$ cat config.mk
export PLATFORM = ihp-sg13g2
export DESIGN_NAME = fp13_stream_accumulator
export DESIGN_NICKNAME = d
export VERILOG_FILES = /design/src/rtl/fp13_pkg.sv /design/src/rtl/fp13_normalize.sv /design/src/rtl/fp13_stream_accumulator.sv
export SDC_FILE = /design/constraint.sdc
export NUM_CORES = 1
export LEC_CHECK = 0
export BUFFER_PORTS_ARGS = -buffer_cell sg13g2_buf_2
export CORE_AREA = 24 24 186 189
export DETAILED_ROUTE_END_ITERATION = 16
export DIE_AREA = 0 0 210 213
export HOLD_SLACK_MARGIN = 0.06
export RECOVER_POWER = 100
export SLEW_MARGIN = 15
export SYNTH_ARGS = -nofsm -noshare
export SYNTH_HDL_FRONTEND = slang
export SYNTH_SLANG_ARGS = --single-unit
$ cat constraint.sdc
create_clock -name clk -period 3.9 [get_ports clk]
set_input_delay 0.78 -clock clk [delete_from_list [all_inputs] [get_ports clk]]
set_output_delay 0.78 -clock clk [all_outputs]
set_load 0.01 [all_outputs]
$ cat src/rtl/fp13_pkg.sv
`default_nettype none
// ============================================================
// Package  : fp13_pkg
// Summary  : fp13 word layout, constants and accumulator states.
// Revision : 1.0
// ============================================================
package fp13_pkg;

  typedef struct packed {
    logic       sign;
    logic [3:0] exp;
    logic [7:0] frac;
  } fp13_t;

  localparam int          FP13_BIAS    = 7;
  localparam logic [12:0] FP13_ZERO    = 13'h0000;
  localparam int          FP13_EXP_MAX = 15;

  localparam logic [2:0] ST_IDLE  = 3'd0;
  localparam logic [2:0] ST_ALIGN = 3'd1;
  localparam logic [2:0] ST_ADD   = 3'd2;
  localparam logic [2:0] ST_NORM  = 3'd3;
  localparam logic [2:0] ST_DONE  = 3'd4;

  typedef enum logic [2:0] {
    S_IDLE  = ST_IDLE,
    S_ALIGN = ST_ALIGN,
    S_ADD   = ST_ADD,
    S_NORM  = ST_NORM,
    S_DONE  = ST_DONE
  } fp13_acc_state_e;

  // exp==0 encodes zero regardless of the fraction bits
  function automatic logic [8:0] fp13_mant(input fp13_t x);
    return (x.exp == 4'd0) ? 9'd0 : {1'b1, x.frac};
  endfunction

endpackage

`default_nettype wire

$ cat src/rtl/fp13_normalize.sv
`default_nettype none
// ============================================================
// Module   : fp13_normalize
// Summary  : single-cycle renormalisation of a 10-bit magnitude into fp13.
// Revision : 1.0
// ============================================================
module fp13_normalize
  import fp13_pkg::*;
(
  input  logic [9:0]        i_mag,
  input  logic signed [4:0] i_exp,
  input  logic              i_sign,
  output fp13_t             o_fp,
  output logic              o_range
);

  localparam logic signed [5:0] EXP_HI = 6'(FP13_EXP_MAX);

  logic [3:0]        w_lz;
  logic signed [5:0] w_exp;
  logic [7:0]        w_frac;

  // ascending scan: the highest set bit below bit 9 wins
  always_comb begin
    w_lz = 4'd0;
    for (int i = 0; i < 9; i++) begin
      if (i_mag[i]) w_lz = 4'(8 - i);
    end
  end

  always_comb begin
    if (i_mag[9]) begin
      w_exp  = {i_exp[4], i_exp} + 6'sd1;
      w_frac = i_mag[8:1];
    end else begin
      w_exp  = {i_exp[4], i_exp} - {2'b00, w_lz};
      w_frac = i_mag[7:0] << w_lz;
    end
  end

  always_comb begin
    o_fp    = FP13_ZERO;
    o_range = 1'b0;
    if (i_mag == 10'd0) begin
      o_fp = FP13_ZERO;
    end else if (w_exp > EXP_HI) begin
      o_fp    = '{sign: i_sign, exp: 4'hF, frac: 8'hFF};
      o_range = 1'b1;
    end else if (w_exp < 6'sd1) begin
      o_fp    = FP13_ZERO;
      o_range = 1'b1;
    end else begin
      o_fp = '{sign: i_sign, exp: w_exp[3:0], frac: w_frac};
    end
  end

endmodule

`default_nettype wire

$ cat src/rtl/fp13_stream_accumulator.sv
`default_nettype none
// ============================================================
// Module   : fp13_stream_accumulator
// Summary  : sums a packet of fp13 samples, four cycles per sample;
//            define FP13_ACC_OVF_FLAG_EN to add the sticky out_ovf port.
// Revision : 1.0
// ============================================================
module fp13_stream_accumulator
  import fp13_pkg::*;
#(
  parameter int CNT_W = 8
) (
  input  logic             clk,
  input  logic             rst_n,
  input  logic             in_valid,
  output logic             in_ready,
  input  logic [12:0]      in_fp,
  input  logic             in_last,
  output logic             out_valid,
  input  logic             out_ready,
  output logic [12:0]      out_fp,
  output logic [CNT_W-1:0] out_count
`ifdef FP13_ACC_OVF_FLAG_EN
  ,
  output logic             out_ovf
`endif
);

  fp13_acc_state_e  r_state;
  fp13_t            r_acc;
  fp13_t            r_smp;
  logic             r_last;
  logic [CNT_W-1:0] r_cnt;
  logic [8:0]       r_m_big;
  logic [8:0]       r_m_small;
  logic             r_s_big;
  logic             r_s_small;
  logic [3:0]       r_exp;
  logic [9:0]       r_mag;
  logic             r_sign;

  logic       w_acc_big;
  logic [3:0] w_ediff;
  logic [8:0] w_m_big;
  logic [8:0] w_m_small;
  logic [8:0] w_m_shift;
  logic [9:0] w_mag;
  logic       w_sign;
  fp13_t      w_norm;
  logic       w_range;

  // ALIGN: the larger-exponent operand keeps its mantissa, the other is truncated
  always_comb begin
    w_acc_big = (r_acc.exp >= r_smp.exp);
    if (w_acc_big) begin
      w_ediff   = r_acc.exp - r_smp.exp;
      w_m_big   = fp13_mant(r_acc);
      w_m_small = fp13_mant(r_smp);
    end else begin
      w_ediff   = r_smp.exp - r_acc.exp;
      w_m_big   = fp13_mant(r_smp);
      w_m_small = fp13_mant(r_acc);
    end
    w_m_shift = (w_ediff >= 4'd9) ? 9'd0 : (w_m_small >> w_ediff);
  end

  always_comb begin
    if (r_s_big == r_s_small) begin
      w_mag  = {1'b0, r_m_big} + {1'b0, r_m_small};
      w_sign = r_s_big;
    end else if (r_m_big >= r_m_small) begin
      w_mag  = {1'b0, r_m_big - r_m_small};
      w_sign = r_s_big;
    end else begin
      w_mag  = {1'b0, r_m_small - r_m_big};
      w_sign = r_s_small;
    end
  end

  fp13_normalize u_norm (
    .i_mag   (r_mag),
    .i_exp   ({1'b0, r_exp}),
    .i_sign  (r_sign),
    .o_fp    (w_norm),
    .o_range (w_range)
  );

  always_ff @(posedge clk or negedge rst_n) begin
    if (!rst_n) begin
      r_state   <= S_IDLE;
      r_acc     <= FP13_ZERO;
      r_smp     <= FP13_ZERO;
      r_last    <= 1'b0;
      r_cnt     <= '0;
      r_m_big   <= 9'd0;
      r_m_small <= 9'd0;
      r_s_big   <= 1'b0;
      r_s_small <= 1'b0;
      r_exp     <= 4'd0;
      r_mag     <= 10'd0;
      r_sign    <= 1'b0;
    end else begin
      case (r_state)
        S_IDLE: begin
          if (in_valid) begin
            r_smp   <= in_fp;
            r_last  <= in_last;
            if (r_cnt != '1) r_cnt <= r_cnt + 1'b1;
            r_state <= S_ALIGN;
          end
        end
        S_ALIGN: begin
          r_m_big   <= w_m_big;
          r_m_small <= w_m_shift;
          r_s_big   <= w_acc_big ? r_acc.sign : r_smp.sign;
          r_s_small <= w_acc_big ? r_smp.sign : r_acc.sign;
          r_exp     <= w_acc_big ? r_acc.exp : r_smp.exp;
          r_state   <= S_ADD;
        end
        S_ADD: begin
          r_mag   <= w_mag;
          r_sign  <= w_sign;
          r_state <= S_NORM;
        end
        S_NORM: begin
          r_acc   <= w_norm;
          r_state <= r_last ? S_DONE : S_IDLE;
        end
        S_DONE: begin
          if (out_ready) begin
            r_acc   <= FP13_ZERO;
            r_cnt   <= '0;
            r_state <= S_IDLE;
          end
        end
        default: r_state <= S_IDLE;
      endcase
    end
  end

  assign in_ready  = (r_state == S_IDLE);
  assign out_valid = (r_state == S_DONE);
  assign out_fp    = r_acc;
  assign out_count = r_cnt;

`ifdef FP13_ACC_OVF_FLAG_EN
  logic r_ovf;

  always_ff @(posedge clk or negedge rst_n) begin
    if (!rst_n) begin
      r_ovf <= 1'b0;
    end else if (r_state == S_NORM && w_range) begin
      r_ovf <= 1'b1;
    end else if (r_state == S_DONE && out_ready) begin
      r_ovf <= 1'b0;
    end
  end

  assign out_ovf = r_ovf;
`else
  logic w_unused_range;
  assign w_unused_range = w_range;
`endif

endmodule

`default_nettype wire

# == Yosys cells after proc, flatten, opt, wreduce, memory -nomap -nowiden ==
# Cells that the tools add are included.
# totals
regBits,73
output_inout_bits,23
in_bits,18
elab_cells,87
# classes
addsub,8
n_lt_le_gt_ge,5
n_mux,37
eq_ne,9
reduce_logical,10
n_shift,2
# ops
cell,n
$mux W9,6
$mux W13,4
$mux W4,11
$mux W8,4
$pmux W13 S2,1
$sub A9 B9 Y9,2
$pmux W8 S2,1
$pmux W3 S5,1
$add A9 B9 Y10,1
$logic_not A10 Y1,1
$mux W10,1
$ge A9 B9 Y1,1
$mux W3,3
$shr A9 B4 Y9,1
$add A8 B1 Y8 const B,1
$logic_not A4 Y1,2
$ne A8 B8 Y1 const B,1
$shl A8 B4 Y8,1
$sub A4 B4 Y4,2
$eq A3 B2 Y1 const B,2
$gt A6 B5 Y1 const B,1
$lt A6 B2 Y1 const B,1
$mux W6,1
$reduce_and A2 Y1,3
13 further kinds,18

# == Logic depth before layout (Yosys ltp) ==
# Gate-level depths: netlist of the first run.
# logic_depth
word_depth,16
ltp_mapped,14
depth_no_buf,10

# == Modules after synthesis ==
# A second synthesis of the first run with hierarchy kept.
# hier_totals
hier_cells,862
hier_area_um2,11648.2
# by_module_without_submodules
mod,n_inst,area_each_um2,cells_each
fp13_stream_accumulator,1,9815.7,679
fp13_normalize,1,1832.5,183

# == Least setup slack after synthesis of the first run ==
# Ideal clock, no wire load.
# synth_timing
path_type,register to register
from,"register r_acc, in the netlist out_fp[8]"
to,register r_m_small[0]
t_arrival_ns,1.622
path_stages_with_launch,14
n_path_buf,3
synth_period_minus_slack_ns,1.745
path_slack_ns,2.155
setup_time_ns,0.123
cell_sequence,dfrbpq_1 > buf_4 > nor2b_1 > o21ai_1 > a21o_1 > buf_8 > nand2_2 > mux2_1 > xnor2_1 > buf_4 > and4_1 > mux2_1 > a21oi_1 > a21oi_2
# synth_via
elab_chain_len,5
word_cells_on_any_way,10
cone_classes,add/sub: 2; order compare: 2; shift: 1; mux: 4; reduce/logical: 1
# synth_rtl
element,line_no,rtl
"start, declared",fp13_stream_accumulator.sv:30,fp13_t r_acc;
"start signal, assigned",fp13_stream_accumulator.sv:126,r_acc <= w_norm;
"parallel branches: the longest is 4 deep, another holds $sub A4 B4 Y4",--,
$mux W9 (*),fp13_stream_accumulator.sv:64,w_m_shift = (w_ediff >= 4'd9) ? 9'd0 : (w_m_small >> w_ediff);
"end signal, assigned",fp13_stream_accumulator.sv:114,r_m_small <= w_m_shift;
"end, declared",fp13_stream_accumulator.sv:35,logic [8:0] r_m_small;
# Every way passes the cells marked *.
# A chain may end at the register's enable or synchronous reset.

# == Worst setup path after layout of the first run ==
# layout_timing
from,register r_smp[8] (netlist bit)
to,register r_m_small[0]
# layout_via
elab_chain_len,5
word_cells_on_any_way,10
cone_classes,add/sub: 2; order compare: 2; shift: 1; mux: 4; reduce/logical: 1
# layout_rtl
element,line_no,rtl
"start, declared",fp13_stream_accumulator.sv:31,fp13_t r_smp;
"start signal, assigned",fp13_stream_accumulator.sv:106,r_smp <= in_fp;
"parallel branches: the longest is 4 deep, another holds $sub A4 B4 Y4",--,
$mux W9 (*),fp13_stream_accumulator.sv:64,
# Marked as above.

==> flow_metrics.env, run 1 <==
export IMPL_status="complete, but fails checks"
export IMPL_violations="fanout limit"
export IMPL_post_cts_resized=0
export IMPL_drive_gt1_share_pct=4.284
export IMPL_finalInstanceArea_mm2=0.01120
export IMPL_overflow=0
export IMPL_cts_tree="built"
export IMPL_clock_latency_ns=0.30
export IMPL_max_freq_ghz=0.4557
export IMPL_io_buffers=40
export IMPL_synth_flop_cell="dfrbpq_1"
export IMPL_synth_top_area_share_pct=34.67
export IMPL_clkSinkCount=73
export IMPL_final_max_slew_violation_count=0
export IMPL_path_clk_slew_ns=0.03
export IMPL_fill_cells=1666
export IMPL_antenna_found_initial=0
export IMPL_dp_slack_ns=1.821
export IMPL_routed_wirelength_mm=20.94
export IMPL_fin_tns_setup_ns=0
export IMPL_ios=41
export IMPL_ys_warnings_count=1
export IMPL_start_util_pct=39.24
export IMPL_clk_path_buf_depth=2
export IMPL_final_period_utilization_pct=56.27
export IMPL_synth_cell_type_count=33
export IMPL_cp_startpoint="r_smp[8]"
export IMPL_worstPathArrival_ns=2.36
export IMPL_vias=5267
export IMPL_setup_viol=0
export IMPL_drt_iter0_drc=334
export IMPL_nNetsFinal=830
export IMPL_synth_area_per_cell_um2=13.57
export IMPL_syn_inst=760
export IMPL_wl_per_cell_um=25.63
export IMPL_fin_skew_ns=0.006025
export IMPL_diodes=0
export IMPL_cts_buffers=17
export IMPL_clockRootBuffer="buf_8"
export IMPL_die_h_um=213
export IMPL_placed_cells=793
export IMPL_coreArea_mm2=0.02629
export IMPL_rsz0062_at_grt="false"
export IMPL_htree_levels=4
export IMPL_hold_viol_final=0
export IMPL_critPathMaxFanout=7
export IMPL_stdcell_count=817
export IMPL_hp_class="flop to flop"
export IMPL_post_cts_setup_buffers=0
export IMPL_end_kind="flop"
export IMPL_via_per_inst=6.447
export IMPL_ys_ff_latch=73
export IMPL_worstMarginPinSlew_ns=0.3910
export IMPL_globalplace_congestion=0.5147
export IMPL_grt_pass1_vias=5238
export IMPL_cp_data_required_time_ns=4.07
export IMPL_fp_row_count=43
export IMPL_die_x_um=210
export IMPL_worstSetupPathType="flop to flop"
export IMPL_maxCapViolations=0
export IMPL_synth_largest_area_cell="dfrbpq_1"
export IMPL_syn_nets=778
export IMPL_min_from="r_last"
export IMPL_yosys_cell_count_top_type="o21ai_1"
export IMPL_seq_area_mm2=0.003576
export IMPL_dp_hpwl_mm=16.82
export IMPL_post_route_min_period_ns=2.195
export IMPL_drc=0
export IMPL_placed_cell_area_mm2=0.01047
export IMPL_first_pass_iters=4
export IMPL_multiInputGateArea_mm2=0.005928
export IMPL_dieArea_mm2=0.04473
export IMPL_synth_cell_area_mm2=0.01032
export IMPL_yosys_top_cells_count="o21ai_1 (108), nand2_1 (102), dfrbpq_1 (73)"
export IMPL_slew_headroom_pct=84.41
export IMPL_drv_fanout=1
export IMPL_start_kind="flop"
export IMPL_grt_start_max_net_pins=17
export IMPL_grt_util_all_layers_pct=6.282
export IMPL_cts_hold_buf=0
export IMPL_ant_nets=0
export IMPL_grt_pass1_wl_mm=32.97
export IMPL_layout_setup_ws_ns=1.705
export IMPL_r2r_start="r_smp[8]"
export IMPL_n_tap_cell=0
export IMPL_syn2layout_area_growth_pct=8.565
export IMPL_ys_seq_area_share_pct=34.67
export IMPL_synth_area_top_cells="dfrbpq_1 (35%), mux2_1 (10%), o21ai_1 (9.5%)"
-- registers in the layout (all words and copies together), names as in the netlist --
signal and flops:
out_count 8, r_smp 13, r_state 3, out_fp 13, r_m_big 9, r_mag 10
r_s_big 1, r_sign 1, r_m_small 9, r_exp 4, r_last 1, r_s_small 1
-- routing by layer --
| layer | vias to the layer above | track usage [%] | routed length [um] |
|---|---|---|---|
| Metal5 | - | 0 | 0 |
| Metal4 | 0 | 0.1086 | 752 |
| Metal3 | 147 | 10.10 | 9401 |
| Metal2 | 2341 | 15.54 | 10790 |
| Metal1 | 2779 | - | - |
-- layout by cell type, fill, tap and decap left out, drive strengths merged, types with 12 or more instances in the layout --
cell type and n:
a21oi 51, xnor2 12, or2 13, and2 15
nor2b 21, a22oi 12, nand2b 24, a21o 16
o21ai 108, a221oi 15, nor2 62, inv 45
nand2 104, mux2 57, nor3 19, nand3 24
dfrbpq 73, buf 110
-- critical path, stage by stage, from the launching register on --
cell and delay (ns):
dfrbpq_1 0.23, nor2b_1 0.10, o21ai_1 0.20, a21o_1 0.24, nand2_1 0.21, mux2_1 0.19
xnor2_1 0.22, buf_1 0.22, mux2_1 0.21, o21ai_1 0.11, a21oi_1 0.07, a21oi_2 0.06
-- logic make-up (layout without fill, tap and decap cells) --
group                     Yosys count  after routing  share of synthesized area [%]
buffers and inverters              98            155                          7.774
AOI/OAI and AO/OA                 202            202                          19.38
DFF                                73             73                          34.67
muxes                              57             57                          10.03
xor gates and xnor gates           17             17                          2.392
and+or+nand+nor                   313            313                          25.77
-- path summary, 6_finish.rpt --
check | end | slack, ns | cells past startpoint
setup / recovery | r_m_small[0] | 1.71 | 11
setup reg to reg | r_m_small[0] | 1.71 | 11
min in group asynchronous | r_m_big[7] | 0.81 | 1
max in group asynchronous | out_fp[3] | 2.29 | 4
hold reg to reg | r_state[2] | 0.29 | 2
hold / removal | r_state[2] | 0.29 | 2
-- through the flow --
stage | utilization [%] | hold WS, ns
after global placement | 39.82 | 0.2786
after detailed placement | 39.82 | 0.2803
final | 42.60 | 0.2899
after CTS | 42.81 | 0.2944
after floorplan | - | 0.2626
after global routing | 42.60 | 0.3181
-- final cells by class --
class                   instances  share of cell area (%)
clock buffers                  17                   6.690
clock inverters                 7                  0.3402
inverters                      38                   1.847
multi-input cells             589                   52.92
flip-flops and latches         73                   31.93
repair buffers                 93                   6.269
Power of run 1 is left out: the tool's default activity adds up to more than one toggle a clock period on the data nets, which glitch-free logic cannot reach.
==> inputs of run 2 (changes only) <==
Clock period 3.9 ns to 2 ns, I/O delays scaled along.
==> run 2 against run 1 <==
  * The flow still finishes with violations (fanout limit)
  * Register-to-register slack got worse by 1.6 ns
  * Die area unchanged
  * Count of clock-buffer cells in the layout stayed put
  * Setup slack worse by 1.6 ns
  * Global-route usage is 0.11 points higher
  * Utilization grew 0.55 points
  * Clock skew shrank 0.0021 ns
  * Maximum frequency grew 17%
  * Design area up 1.3%
  * Worst hold slack lost 0.010 ns
  * Via count grew 2.9%
  * Sequential share of layout area is 0.40 points lower
  * Critical endpoint is now r_mag[8]
  * Highest routed layer is now Metal5
==> flow_metrics.env, run 2 (synthesis results as in run 1) <==
export IMPL_dp_hpwl_mm=16.77
export IMPL_nNetsFinal=846
export IMPL_fin_skew_ns=0.003937
export IMPL_status="complete, but fails checks"
export IMPL_slowest_stage="dfrbpq_1"
export IMPL_layout_common_cells="o21ai_1 (108), nand2_1 (102), buf_1 (91), dfrbpq_1 (73), nor2_1 (60)"
export IMPL_drv_fanout=1
export IMPL_cts_tree="built"
export IMPL_worstPathArrival_ns=2.04
export IMPL_final_max_slew_violation_count=0
export IMPL_routed_wirelength_mm=21.15
export IMPL_clk_path_buf_depth=2
export IMPL_diodes=0
export IMPL_clkSinkCount=73
export IMPL_final_period_utilization_pct=93.70
export IMPL_globalplace_congestion=0.5072
export IMPL_post_route_min_period_ns=1.874
export IMPL_rsz0062_at_grt="false"
export IMPL_setup_viol=0
export IMPL_final_common_cell="o21ai_1"
export IMPL_grt_pass1_wl_mm=33.21
export IMPL_clock_latency_ns=0.30
export IMPL_first_pass_iters=5
export IMPL_ant_nets=0
export IMPL_worstMarginPinSlew_ns=0.3610
export IMPL_clockRootBuffer="buf_8"
export IMPL_htree_levels=4
export IMPL_critPathMaxFanout=8
export IMPL_fp_row_count=43
export IMPL_dp_slack_ns=0.07869
export IMPL_grt_pass1_vias=5324
export IMPL_slew_headroom_pct=85.60
export IMPL_cts_hold_buf=0
export IMPL_hp_class="input port to flop"
export IMPL_wl_per_cell_um=25.38
export IMPL_die_h_um=213
export IMPL_n_tap_cell=0
export IMPL_maxCapViolations=0
export IMPL_cpPeakStageDelay_ns=0.25
export IMPL_dieArea_mm2=0.04473
export IMPL_layout_setup_ws_ns=0.1261
export IMPL_max_freq_ghz=0.5336
export IMPL_drive_gt1_share_pct=5.162
export IMPL_drt_iter0_drc=293
export IMPL_grt_start_max_net_pins=17
export IMPL_start_kind="flop"
export IMPL_grt_util_all_layers_pct=6.387
export IMPL_syn2layout_area_growth_pct=9.954
export IMPL_coreArea_mm2=0.02629
export IMPL_fin_tns_setup_ns=0
export IMPL_vias=5422
export IMPL_crit_path_cell_trace="nand2b_1 -> a21o_1 -> nor4_1 -> a221oi_1 -> nor2_2 -> mux2_1 -> o21ai_1 -> nand2b_1 -> a21oi_1 -> o21ai_1"
export IMPL_hold_viol_final=0
export IMPL_antenna_found_initial=0
export IMPL_cp_data_required_time_ns=2.17
export IMPL_drc=0
export IMPL_via_per_inst=6.509
export IMPL_end_kind="flop"
export IMPL_worstSetupPathType="flop to flop"
export IMPL_path_clk_slew_ns=0.03
export IMPL_io_buffers=40
export IMPL_die_x_um=210
export IMPL_violations="fanout limit"
export IMPL_cts_buffers=17
export IMPL_overflow=0
export IMPL_start_util_pct=39.24
export IMPL_ios=41
==> run 2: cell count changes in the layout (fill, tap and decap cells not counted), moves of 2 or more <==
cell / previous run / this run
nand2_1: 104 / 102
a21o_2: 0 / 2
buf_1: 78 / 91
buf_2: 15 / 17
nand2_2: 0 / 2
a21o_1: 16 / 14
==> run 2: metrics by stage <==
step / hold WS [ns] / util [%] / std cells / instance area, um2
2_1_floorplan: 0.2626 / - / 760 / 10320
3_3_place_gp: 0.2829 / 40.25 / 807 / 10580
3_5_place_dp: 0.2812 / 40.25 / 807 / 10580
4_1_cts: 0.2478 / 43.24 / 831 / 11370
5_1_grt: 0.2550 / 43.14 / 833 / 11340
6_report: 0.2797 / 43.14 / 833 / 11340
==> run 2: final timing paths <==
check | start | cells past startpoint | end | slack (ns)
setup / recovery | r_m_big[4] | 10 | r_mag[8] | 0.13
hold / removal | out_ready | 2 | r_state[2] | 0.28
setup reg to reg | r_m_big[4] | 10 | r_mag[8] | 0.13
hold reg to reg | r_last | 2 | r_state[2] | 0.29
max in group asynchronous | rst_n | 3 | out_fp[4] | 1.02
min in group asynchronous | rst_n | 1 | r_m_big[6] | 0.43
==> run 2: what timing repair did <==
| action | 4_1_cts | 5_1_grt |
|---|---|---|
| setup endpoints to repair | 0 | 10 |
| setup buffers | 0 | 2 |
| gates resized for setup | 0 | 3 |
==> run 2: worst max-delay path: cells and delay by family, from the launching register on <==
family / cells / cell delay [ns]
muxes: 1 / 0.23
AOI/OAI and AO/OA: 5 / 0.63
DFF: 1 / 0.25
and+or+nand+nor: 4 / 0.64
==> run 2: cell type report <==
cell class / instances / area (um2)
clock buffer: 17 / 749.3
multi-input combinational: 589 / 5944
timing repair buffer: 109 / 829.2
clock inverter: 7 / 38.10
sequential: 73 / 3576
fill: 1672 / 14950
inverter: 38 / 206.8
==> run 2: layer usage <==
metal,global-route usage [%],vias up,routed length [um]
Metal1,-,2816,-
Metal2,15.64,2478,10770
Metal3,10.48,126,9643
Metal4,0,2,718
Metal5,0,-,14
Power of run 2 is left out for the same reason.
